File: src/rtl/btn_input_conditioner.sv
// btn_input_conditioner: synchronises and debounces four push-buttons and derives a one-hot direction request.
// Optional build macro BTN_STICKY_DIR_EN: after the last held button is released, dir_req keeps the last nonzero direction.
module btn_input_conditioner #(
  parameter int DEBOUNCE_CYCLES = 1_000_000,
  parameter int CNT_W           = 20,
  parameter int SYNC_STAGES     = 2
) (
  input  logic       clk,
  input  logic       rst,
  input  logic       rbtn_raw,
  input  logic       lbtn_raw,
  input  logic       ubtn_raw,
  input  logic       dbtn_raw,
  output logic       rbtn,
  output logic       lbtn,
  output logic       ubtn,
  output logic       dbtn,
  output logic [3:0] dir_req,
  output logic       dir_valid,
  output logic       any_btn
);
  localparam logic [1:0] S_IDLE_LO = 2'd0;
  localparam logic [1:0] S_WAIT_HI = 2'd1;
  localparam logic [1:0] S_IDLE_HI = 2'd2;
  localparam logic [1:0] S_WAIT_LO = 2'd3;
  // The idle cycle that first sees the new value is the first stable cycle, so the
  // wait state accepts after DEBOUNCE_CYCLES-1 further stable cycles.
  localparam logic [CNT_W-1:0] CNT_LAST = CNT_W'(DEBOUNCE_CYCLES - 2);
  localparam logic [CNT_W-1:0] CNT_MAX  = '1;

  logic [3:0] w_raw;
  logic [3:0] w_lvl;
  logic [3:0] w_lvl_nxt;
  logic [3:0] w_rise;
  logic [3:0] w_fall;
  logic [3:0] w_fallback;
  logic [3:0] w_dir_nxt;
  logic [3:0] r_dir;
  logic       r_valid;
  logic       r_any;

  // Isolates the lowest set bit, i.e. the highest-priority button (right is bit 0).
  function automatic logic [3:0] f_first(input logic [3:0] v);
    return v & (~v + 4'd1);
  endfunction

  assign w_raw = {dbtn_raw, ubtn_raw, lbtn_raw, rbtn_raw};

  for (genvar b = 0; b < 4; b++) begin : g_btn
    logic [SYNC_STAGES-1:0] r_sync;
    logic [1:0]             r_state;
    logic [1:0]             w_state_nxt;
    logic [CNT_W-1:0]       r_cnt;
    logic [CNT_W-1:0]       w_cnt_nxt;
    logic                   r_lvl;
    logic                   w_lvl_b;
    logic                   w_s;

    assign w_s          = r_sync[SYNC_STAGES-1];
    assign w_lvl[b]     = r_lvl;
    assign w_lvl_nxt[b] = w_lvl_b;

    // Shift the asynchronous raw button through the synchroniser chain.
    always_ff @(posedge clk or negedge rst) begin
      if (!rst) r_sync <= '0;
      else      r_sync <= {r_sync[SYNC_STAGES-2:0], w_raw[b]};
    end

    // Debounce FSM: a change is accepted only after the synchronised input holds it long enough.
    always_comb begin
      w_state_nxt = r_state;
      w_cnt_nxt   = (r_cnt == CNT_MAX) ? r_cnt : r_cnt + 1'b1;
      w_lvl_b     = r_lvl;
      case (r_state)
        S_IDLE_LO: begin
          w_state_nxt = w_s ? S_WAIT_HI : S_IDLE_LO;
          w_cnt_nxt   = '0;
        end
        S_WAIT_HI: begin
          if (!w_s) begin
            w_state_nxt = S_IDLE_LO;
            w_cnt_nxt   = '0;
          end else if (r_cnt == CNT_LAST) begin
            w_state_nxt = S_IDLE_HI;
            w_cnt_nxt   = '0;
            w_lvl_b     = 1'b1;
          end
        end
        S_IDLE_HI: begin
          w_state_nxt = w_s ? S_IDLE_HI : S_WAIT_LO;
          w_cnt_nxt   = '0;
        end
        default: begin
          if (w_s) begin
            w_state_nxt = S_IDLE_HI;
            w_cnt_nxt   = '0;
          end else if (r_cnt == CNT_LAST) begin
            w_state_nxt = S_IDLE_LO;
            w_cnt_nxt   = '0;
            w_lvl_b     = 1'b0;
          end
        end
      endcase
    end

    // Register FSM state, debounce count and the clean level.
    always_ff @(posedge clk or negedge rst) begin
      if (!rst) begin
        r_state <= S_IDLE_LO;
        r_cnt   <= '0;
        r_lvl   <= 1'b0;
      end else begin
        r_state <= w_state_nxt;
        r_cnt   <= w_cnt_nxt;
        r_lvl   <= w_lvl_b;
      end
    end
  end

  assign w_rise = w_lvl_nxt & ~w_lvl;
  assign w_fall = w_lvl & ~w_lvl_nxt;

`ifdef BTN_STICKY_DIR_EN
  assign w_fallback = (|w_lvl_nxt) ? f_first(w_lvl_nxt) : r_dir;
`else
  assign w_fallback = f_first(w_lvl_nxt);
`endif

  // A new press wins; releasing the current direction falls back to what is still held.
  assign w_dir_nxt = (|w_rise) ? f_first(w_rise) : (|(w_fall & r_dir)) ? w_fallback : r_dir;

  // Register direction, its change pulse and the any-button flag alongside the levels.
  always_ff @(posedge clk or negedge rst) begin
    if (!rst) begin
      r_dir   <= 4'b0000;
      r_valid <= 1'b0;
      r_any   <= 1'b0;
    end else begin
      r_dir   <= w_dir_nxt;
      r_valid <= (w_dir_nxt != r_dir) && (|w_dir_nxt);
      r_any   <= |w_lvl_nxt;
    end
  end

  assign rbtn      = w_lvl[0];
  assign lbtn      = w_lvl[1];
  assign ubtn      = w_lvl[2];
  assign dbtn      = w_lvl[3];
  assign dir_req   = r_dir;
  assign dir_valid = r_valid;
  assign any_btn   = r_any;
endmodule

File: config.mk
export PLATFORM = asap7
export DESIGN_NAME = btn_input_conditioner
export DESIGN_NICKNAME = d
export VERILOG_FILES = /design/src/rtl/btn_input_conditioner.sv
export SDC_FILE = /design/constraint.sdc
export NUM_CORES = 1
export LEC_CHECK = 0
export ABC_AREA = 1
export CORE_UTILIZATION = 65
export CORNER = TC
export CTS_BUF_LIST = BUFx8_ASAP7_75t_R
export CTS_CLUSTER_SIZE = 40
export DETAILED_ROUTE_END_ITERATION = 8
export DONT_BUFFER_PORTS = 1
export PLACE_DENSITY_LB_ADDON = 0.25
export RECOVER_POWER = 100
export SETUP_SLACK_MARGIN = 5.0
export SLEW_MARGIN = 20
export SYNTH_ARGS = -nofsm -noshare
export SYNTH_HDL_FRONTEND = slang
export SYNTH_SLANG_ARGS = --single-unit
File: constraint.sdc
# times in ps, capacitances in fF
create_clock -name clk -period 440 [get_ports clk]
set_clock_uncertainty 5 [all_clocks]
set_input_delay 66 -clock clk [delete_from_list [all_inputs] [get_ports clk]]
set_output_delay 66 -clock clk [all_outputs]
set_load 10 [all_outputs]
==> qor.yml, run 1 <==
critPathCaptureType: "register"
grt_pass1_vias: 5355
slew_viol_final: 107
finalHoldViolCount: 0
grt_max_degree: 107
fillers: 715
synth_area_leaders: "DFFASRHQNx1 44%, NOR2x1 7.6%, NAND2x1 6.4%, AND3x1 5.3%, INVx1 4.4%"
ant_nets: 0
syn2layout_area_growth_pct: 9.78
worstSkewPairLatency_ps: 57
hp-start: "lbtn_raw"
synth_comb_area_leader: "simple AND/OR/NAND/NOR gates"
place_congestion: 0.510
io_buffers: 0
clk_pin_slew_worst_paths_ps: 19
n_antenna_cell: 0
ios: 16
tns_ps: 0
core_area_um2: 136
whs_path_depth: 1
postSynthAreaPerCell_um2: 0.139
cts_tree: "done"
syn_area_um2: 90.4
synth.largest_area_cell: "DFFASRHQNx1"
period_needed_ps: 413
r2r-end: "g_btn[2].r_cnt[4]$_DFF_PN0_"
drive_gt1_share_pct: 18.4
startpoint_type: "register"
whs_endpoint: "g_btn[1].r_sync[0]$_DFF_PN0_"
synth_compound_area_share_pct: 12.1
fin_util_pct: 72.9
start_util_pct: 66.4
synth-async-reset-ratio_pct: 100
r2r_cells: 13
ys_ff_latch: 106
wl_per_cell_um: 1.62
htreeDepth: 3
min_path_type: "in2reg"
drtPass1Iterations: 4
synth_xor_area_share_pct: 3.58
ctsRootBufferMaster: "BUFx8"
die_x_um: 13.8
drc: 0
synth-simple-area-share_pct: 34.0
p_leak_uw: 0.0672
max_clock_freq_mhz: 2420
r2r-start: "g_btn[2].r_cnt[2]$_DFF_PN0_"
numClockSinks: 106
synthDominantCellAreaShare_pct: 44.5
fin_nets: 779
netlist_instances: 651
finalWorstSetupSlack_ps: 27.0
viasPerCell: 6.66
yosysSeqAreaShare_pct: 44.5
vias: 5752
failed_checks: "capacitance limit, slew limit"
die_y_um: 13.8
cts_buffers: 9
ys.warnings.count: 1
setup_viol: 0
die_area_um2: 190
grt_util_all_layers_pct: 9.43
rsz0062_at_grt: "no"
dp_worst_setup_slack_ps: 42.6
synth-main-ff-cell: "DFFASRHQNx1"
worst-setup-path-type: "reg2reg"
slew_headroom_pct: -61.9
power_density_nw_per_um2: 5150
max_cap_viol_count: 1
synth.distinct_cells: 34
synthAdderAreaFrac_pct: 0
grt_first_pass_wirelength_um: 2410
required_ps: 475
max-vdd-ir-drop_mv: 2.73
drtIter0Drc: 151
rows: 43
routed_wl_um: 1400
arrival_ps: 448
hpwl_um: 1050
finalCritPeriodShare_pct: 93.9
worstMarginPinSlew_ps: 518
worstPathMaxFanout: 9
status: "complete, but fails checks"
whs_ps: 5.22
grt-ovfl-total: 0
ctsLongestPathBuffers: 2
r2r_slack_ps: 27
## flip-flops by register name, indices dropped and copies added (netlist names)
register	flops
any_btn	1
g_btn.r_state	8
ubtn	1
dbtn	1
dir_valid	1
g_btn.r_cnt	80
g_btn.r_sync	8
rbtn	1
lbtn	1
dir_req	4
## worst max-delay path, cell delays in order, from the launching register on
cell and delay [ps]:
DFFASRHQNx1 77, NOR2x2 21, AND3x1 31, AND3x1 43, AND3x4 37, NAND2x2 14
NOR2x2 14, NAND2x1 19, NOR2x2 18, NAND2x2 24, AND2x2 34, INVx2 11
OR2x2 21, AND3x1 24
## cell usage after synthesis (7+ instances only)
library cell,n
AND2x2,31
AND3x1,55
AO21x1,32
AOI21x1,23
DFFASRHQNx1,106
INVx1,90
INVx2,14
NAND2x1,66
NAND2x2,11
NAND3x1,13
NOR2x1,79
NOR2x2,12
OA211x2,12
OA21x2,18
OAI21x1,11
OR2x2,7
OR3x1,17
XOR2x2,12
## metrics by stage
stage	instance area [um^2]	cells	total power (uW)
final	99.2	864	511
after global routing	99.2	864	530
after CTS	100	864	515
after detailed placement	97.6	843	346
after global placement	97.6	843	342
after floorplan	95.0	756	330
## metal layers
metal | wire [um] | GRT usage (%) | part of all wire (%) | vias up
M4 | 109 | 2.22 | 7.8 | 24
M2 | 516 | 21.5 | 37 | 3223
M3 | 747 | 19.9 | 53 | 289
M1 | - | - | - | 2214
M6 | 0 | 0 | 0 | 0
M5 | 23 | 2.44 | 1.6 | 2
M7 | 0 | 0 | 0 | -
## cells in the final DEF, fill, tap and decap left out, drive strengths merged
cell type / n
AOI221: 2
AND4: 6
NOR3: 6
OA21: 18
AND3: 57
AND5: 1
OR4: 2
TIEHI: 106
OA211: 12
XOR2: 14
AOI211: 2
NAND2: 77
INV: 113
OR3: 17
OAI21: 11
AND2: 33
OR5: 1
XNOR2: 6
NAND3: 14
DFFASRHQN: 106
AOI21: 23
AO21: 32
BUF: 20
NOR2: 91
OR2: 7
OAI22: 1
## worst max-delay path by stage
stage	start	to	slack, ps	cells after the start
global placement	g_btn[3].r_cnt[1]$_DFF_PN0_	g_btn[3].r_cnt[15]$_DFF_PN0_	52	11
CTS	g_btn[3].r_cnt[1]$_DFF_PN0_	g_btn[3].r_cnt[15]$_DFF_PN0_	46	11
floorplan	g_btn[0].r_cnt[13]$_DFF_PN0_	dir_valid$_DFF_PN0_	68	14
finish	g_btn[2].r_cnt[2]$_DFF_PN0_	g_btn[2].r_cnt[4]$_DFF_PN0_	27	13
global route	g_btn[2].r_cnt[0]$_DFF_PN0_	g_btn[2].r_cnt[4]$_DFF_PN0_	16	13
detailed placement	g_btn[3].r_cnt[1]$_DFF_PN0_	g_btn[3].r_cnt[15]$_DFF_PN0_	43	11
## cells by family (layout without fill, tap and decap cells)
family / count (synthesis) / count (layout)
flops: 106 / 106
other cells: 1 / 106
simple gates: 312 / 312
buf+inv: 111 / 133
xor+xnor: 20 / 20
compound gates: 101 / 101
## repair_timing
item / 4_1_cts / 5_1_grt
endpoints found under the hold margin: 110 / 0
hold buffers: 5 / 0
endpoints found under the setup margin: 0 / 0
setup buffers: 0 / 0
## cell type report
cell class / instances / area [um^2] / share of cell area [%]
clock buffer: 9 / 1.57 / 1.59
clock inverter: 7 / 0.365 / 0.367
inverter: 106 / 4.86 / 4.89
multi-input combinational: 433 / 44.3 / 44.6
sequential: 106 / 40.2 / 40.5
tap: 86 / 2.51 / 2.53
tie: 106 / 4.64 / 4.67
timing repair buffer: 11 / 0.802 / 0.808
## report_power, final
group | switching (uW) | total (uW) | internal, uW
registers | 17.8 | 213 | 195
logic | 85.5 | 134 | 48.0
clock network | 91.5 | 165 | 73.5
Note: power is estimated with default switching activity, not from simulation.
==> run 2: changes to the inputs <==
--- a/config.mk
+++ b/config.mk
@@ -6,9 +6,11 @@
 export NUM_CORES = 1
 export LEC_CHECK = 0
 export ABC_AREA = 1
+export CORE_ASPECT_RATIO = 0.8
 export CORE_UTILIZATION = 65
 export CORNER = TC
 export CTS_BUF_LIST = BUFx8_ASAP7_75t_R
+export CTS_CLUSTER_DIAMETER = 10
 export CTS_CLUSTER_SIZE = 40
 export DETAILED_ROUTE_END_ITERATION = 8
 export DONT_BUFFER_PORTS = 1
==> run 2 against run 1 <==
  * Largest cell class unchanged
  * Die area grew 0.15%
  * The flow now finishes without violations
  * Maximum frequency rose by 1.2%
  * Via count fell by 1.1%
  * Sequential power hardly changed
  * Largest power group unchanged
  * Setup slack gained 4.7 ps
==> qor.yml, run 2 (same netlist as run 1, synthesis figures left out) <==
r2r-end: "g_btn[2].r_cnt[4]$_DFF_PN0_"
path_cells: "NOR2x2, AND3x1, AND3x1, AND3x4, NAND2x2, NOR2x2, NAND2x2, NOR2x2, NAND2x2, AND2x2, INVx2, OR2x2, AND3x1"
drtIter0Drc: 127  # -16%
vias: 5691  # -1.1%
max_cap_viol_count: 0  # -1
power_density_nw_per_um2: 5380  # +4.4%
grt_max_degree: 107  # unchanged
n_antenna_cell: 0  # unchanged
crit_buf_inv: 1  # unchanged
startpoint_type: "register"
required_ps: 477  # +2 ps
cp_num_cells: 13  # unchanged
cp_top_family: "simple AND/OR/NAND/NOR gates"
slowest_stage: "DFFASRHQNx1"
tns_ps: 0  # unchanged
crit_start: "g_btn[2].r_cnt[2]$_DFF_PN0_"
die_y_um: 12.5  # -9.0%
worstSkewPairLatency_ps: 59  # +2 ps
core_area_um2: 135  # -1.0%
final_area_um2: 100  # +0.90%
rows: 38  # -12%
ctsLongestPathBuffers: 2  # unchanged
status: "complete, no violations"
slew_headroom_pct: 0.938  # +63 points
grt_use_m4_pct: 2.65  # +0.43 points
finalHoldViolCount: 0  # unchanged
grt_util_all_layers_pct: 9.40  # -0.028 points
min_path_type: "in2reg"
grt_use_m3_pct: 19.7  # -0.26 points
r2r_cells: 13  # unchanged
critPathCaptureType: "register"
max_clock_freq_mhz: 2450  # +1.2%
ant_nets: 0  # unchanged
fin_nets: 786  # +0.90%
routed_wl_um: 1420  # +1.2%
wl_per_cell_um: 1.64  # +1.6%
cts_setup_buffers: 0  # unchanged
max-vdd-ir-drop_mv: 2.37  # -13%
die_x_um: 15.2  # +10%
place_congestion: 0.558  # +9.4%
largest_reg_flops: 80  # unchanged
finalCritPeriodShare_pct: 92.8  # -1.1 points
r2r_slack_ps: 32  # +5 ps
clk_pin_slew_worst_paths_ps: 22  # +3 ps
grt_busiest_layer: "M2"
start_util_pct: 67.1  # +0.70 points
drtPass1Iterations: 3  # -1
die_area_um2: 190  # +0.15%
viasPerCell: 6.61  # -0.72%
arrival_ps: 445  # -2 ps
gr-usage-m2_pct: 21.5  # +0.050 points
drc: 0  # unchanged
r2r-start: "g_btn[2].r_cnt[2]$_DFF_PN0_"
grt_pass1_vias: 5300  # -1.0%
drive_gt1_share_pct: 19.7  # +1.4 points
ctsRootBufferMaster: "BUFx8"
dp.cells: 834  # -1.1%
io_buffers: 0  # unchanged
postPlaceCellArea_um2: 97.4  # -0.21%
hold_buffers: 5  # unchanged
whs_ps: 18.4  # +13.2 ps
rsz0062_at_grt: "no"
cts_buffers: 9  # unchanged
numClockSinks: 106  # unchanged
cp_slowest_stage_delay_ps: 78  # about the same
setup_viol: 0  # unchanged
largestRegisters: "g_btn.r_cnt x80, g_btn.r_state x8, g_btn.r_sync x8"
syn2layout_area_growth_pct: 10.8
period_needed_ps: 408  # -4.70 ps
worstMarginPinSlew_ps: 317  # -201 ps
slew_viol_final: 0  # -100%
worstPathMaxFanout: 9  # unchanged
crit_end: "g_btn[2].r_cnt[4]$_DFF_PN0_"
grt-ovfl-total: 0  # unchanged
worst-setup-path-type: "reg2reg"
ios: 16  # unchanged
fin_cells: 861  # -0.35%
hpwl_um: 1050  # about the same
fillers: 675  # -5.6%
cts_tree: "done"
grt_first_pass_wirelength_um: 2380  # -1.2%
layout_common_cells: "106 x DFFASRHQNx1, 106 x TIEHIx1, 93 x INVx1, 80 x NOR2x1, 69 x NAND2x1"
htreeDepth: 3  # unchanged
p_leak_uw: 0.0684  # +1.8%
top_register: "g_btn.r_cnt"
-- run 2: how the worst min path moves through the flow --
| stage | start | to | slack (ps) | cells after the start |
|---|---|---|---|---|
| 6_report | rbtn_raw | g_btn[0].r_sync[0]$_DFF_PN0_ | 18 | 2 |
| 3_3_place_gp | g_btn[3].r_sync[0]$_DFF_PN0_ | g_btn[3].r_sync[1]$_DFF_PN0_ | 42 | 1 |
| 4_1_cts | ubtn_raw | g_btn[2].r_sync[0]$_DFF_PN0_ | 2 | 1 |
| 5_1_grt | rbtn_raw | g_btn[0].r_sync[0]$_DFF_PN0_ | 16 | 2 |
| 2_1_floorplan | rst | any_btn$_DFF_PN0_ | 40 | 0 |
| 3_5_place_dp | rst | g_btn[2].r_cnt[19]$_DFF_PN0_ | 42 | 0 |
-- run 2: final cells by class --
class,instances,area [um^2],area share [%]
multi-input combinational,433,44.4,44.3
sequential,106,40.2,40.1
inverter,106,4.86,4.85
tie,106,4.64,4.63
tap,76,2.22,2.21
clock buffer,10,1.75,1.75
timing repair buffer,18,1.31,1.31
clock inverter,6,0.802,0.801
-- run 2: per-layer routing --
layer | wire length, um | up-vias
M6 | 0 | 0
M4 | 107 | 21
M2 | 536 | 3210
M1 | - | 2229
M5 | 21 | 0
M3 | 748 | 231
M7 | 0 | -
-- run 2: power by group --
part | switching, uW | internal, uW
clock network | 105 | 85.5
logic | 86.7 | 49.7
registers | 17.5 | 194
-- run 2: through the flow --
step / util (%) / total power [uW] / setup slack (ps)
6_report: 74.4 / 539 / 31.7
5_1_grt: 74.4 / 558 / 18.9
4_1_cts: 74.6 / 542 / 49.2
3_5_place_dp: 72.4 / 348 / 49.1
3_3_place_gp: 72.4 / 344 / 57.1
2_1_floorplan: - / 330 / 67.6
==> run 3: changes to the inputs <==
--- a/config.mk
+++ b/config.mk
@@ -7,7 +7,7 @@
 export LEC_CHECK = 0
 export ABC_AREA = 1
 export CORE_ASPECT_RATIO = 0.8
-export CORE_UTILIZATION = 65
+export CORE_UTILIZATION = 55
 export CORNER = TC
 export CTS_BUF_LIST = BUFx8_ASAP7_75t_R
 export CTS_CLUSTER_DIAMETER = 10
==> run 3 against run 2 <==
  * The flow now finishes with violations (capacitance limit, slew limit)
  * Via count decreased by 0.33%
  * Non-clock buffer count fell by 5
  * Setup slack worse by 4.1 ps
  * Cell count rose by 0.35%
  * Critical path depth unchanged
  * Total power shrank 2.9%
  * Largest cell class unchanged
  * Highest routed layer unchanged
==> qor.yml, run 3 (same netlist as run 1, synthesis figures left out) <==
syn2layout_area_growth_pct: 10.2
dp.cells: 841  # +0.84%
tns_ps: 0  # unchanged
largestRegisters: "g_btn.r_cnt x80, g_btn.r_state x8, g_btn.r_sync x8"
viasPerCell: 6.56  # -0.68%
ctsRootBufferMaster: "BUFx8"
grt_pass1_vias: 5370  # +1.3%
min_path_type: "in2reg"
clk_pin_slew_worst_paths_ps: 20  # -2 ps
die_x_um: 16.3  # +7.6%
period_needed_ps: 412  # +4.08 ps
largest_reg_flops: 80  # unchanged
p_comb_share_pct: 25.7  # +0.4 points
grt-ovfl-total: 0  # unchanged
worstSkewPairLatency_ps: 57  # -2 ps
finalCritPeriodShare_pct: 93.7  # +0.93 points
r2r_cells: 13  # unchanged
grt_first_pass_wirelength_um: 2420  # +1.4%
core_area_um2: 162  # +20%
io_buffers: 0  # unchanged
worst-setup-path-type: "reg2reg"
cts_buffers: 9  # unchanged
whs_path_depth: 1  # -1
cts_setup_buffers: 0  # unchanged
max_cap_viol_count: 1  # +1
worstPathMaxFanout: 9  # unchanged
routed_wl_um: 1420  # +0.14%
ant_nets: 0  # unchanged
pwr-share-clk_pct: 33.6  # -1.7 points
layout_common_cells: "106 x DFFASRHQNx1, 106 x TIEHIx1, 94 x INVx1, 80 x NOR2x1, 70 x NAND2x1"
p_seq_share_pct: 40.7  # +1.4 points
drtIter0Drc: 124  # -2.4%
place_congestion: 0.550  # -1.3%
ios: 16  # unchanged
arrival_ps: 448  # +2 ps
finalHoldViolCount: 0  # unchanged
wl_per_cell_um: 1.64  # -0.21%
n_antenna_cell: 0  # unchanged
critPathCaptureType: "register"
drc: 0  # unchanged
fin_nets: 781  # -0.64%
hold_buffers: 5  # unchanged
failed_checks: "capacitance limit, slew limit"
start_util_pct: 55.9  # -11 points
slew_headroom_pct: -55.2  # -56 points
max-vdd-ir-drop_mv: 2.70  # +14%
setup_viol: 0  # unchanged
htreeDepth: 3  # unchanged
rsz0062_at_grt: "no"
max_clock_freq_mhz: 2420  # -0.99%
numClockSinks: 106  # unchanged
rows: 42  # +11%
hpwl_um: 1050  # +0.48%
fin_cells: 864  # +0.35%
p_int_uw: 325  # -1.5%
worstMarginPinSlew_ps: 497  # +180 ps
status: "complete, but fails checks"
switching_power_uw: 198  # -5.0%
startpoint_type: "register"
top_register: "g_btn.r_cnt"
p_leak_uw: 0.0678  # -0.90%
slew_viol_final: 107  # +107
ctsLongestPathBuffers: 2  # unchanged
die_y_um: 13.5  # +7.3%
vias: 5672  # -0.33%
grt_max_degree: 107  # unchanged
die_area_um2: 220  # +15%
netSwitchingFraction_pct: 37.9  # -0.87 points
grt_util_all_layers_pct: 8.35  # -1.1 points
cts_tree: "done"
power_density_nw_per_um2: 5250  # -2.3%
drtPass1Iterations: 4  # +1
whs_ps: 4.32  # -14.1 ps
required_ps: 475  # -2 ps
drive_gt1_share_pct: 19.0  # -0.77 points
==> run 3: changes by cell type in the layout (fill, tap and decap cells not counted), sizes merged <==
cell / change
CKINVDC: -1
BUF: -5
INV: +1
==> run 3: final timing paths <==
kind                                               from                            to  slack [ps]
min reg2reg                g_btn[2].r_sync[0]$_DFF_PN0_  g_btn[2].r_sync[1]$_DFF_PN0_          41
min in group asynchronous                           rst  g_btn[1].r_cnt[11]$_DFF_PN0_          94
max in group asynchronous                           rst   g_btn[2].r_cnt[2]$_DFF_PN0_         228
min                                            dbtn_raw  g_btn[3].r_sync[0]$_DFF_PN0_           4
max reg2reg                 g_btn[2].r_cnt[2]$_DFF_PN0_   g_btn[2].r_cnt[4]$_DFF_PN0_          28
max                         g_btn[2].r_cnt[2]$_DFF_PN0_   g_btn[2].r_cnt[4]$_DFF_PN0_          28
==> run 3: per-layer routing <==
metal | up-vias | routed length, um | global-route usage, %
M4 | 19 | 101 | 2.71
M7 | - | 0 | 0
M6 | 0 | 0 | 0
M2 | 3179 | 557 | 19.1
M3 | 254 | 744 | 17.7
M5 | 0 | 14 | 1.08
M1 | 2220 | - | -
==> run 3: stage by stage <==
step | setup slack [ps] | instance area [um^2] | utilization (%) | power [uW]
floorplan | 67.6 | 95.0 | - | 330
global placement | 56.5 | 97.6 | 60.4 | 344
detailed placement | 48.8 | 97.6 | 60.4 | 347
CTS | 48.1 | 100 | 62.0 | 528
global route | 16.7 | 99.6 | 61.6 | 543
finish | 27.6 | 99.6 | 61.6 | 523
==> run 3: cell type report <==
class / instances / area [um^2]
Tie cell: 106 / 4.64
Tap cell: 84 / 2.45
Clock inverter: 6 / 0.394
Timing Repair Buffer: 13 / 0.948
Multi-Input combinational cell: 433 / 44.4
Fill cell: 836 / 62.1
Clock buffer: 10 / 1.75
Sequential cell: 106 / 40.2
Inverter: 106 / 4.86
==> run 3: critical path, cell delays in order, from the launching register on <==
cell         delay (ps)
DFFASRHQNx1          77
NOR2x2               23
AND3x1               34
AND3x1               44
AND3x4               37
NAND2x2              15
NOR2x2               14
NAND2x1              18
NOR2x2               18
NAND2x2              24
AND2x4               30
INVx2                 9
OR2x2                20
AND3x1               24
==> run 3: power by group through the flow <==
| stage | Clock, uW | Combinational (uW) | Sequential, uW |
|---|---|---|---|
| floorplan | 0 | 115 | 215 |
| global placement | 0 | 127 | 216 |
| detailed placement | 0 | 129 | 217 |
| CTS | 179 | 136 | 213 |
| global route | 187 | 143 | 214 |
| finish | 176 | 135 | 213 |
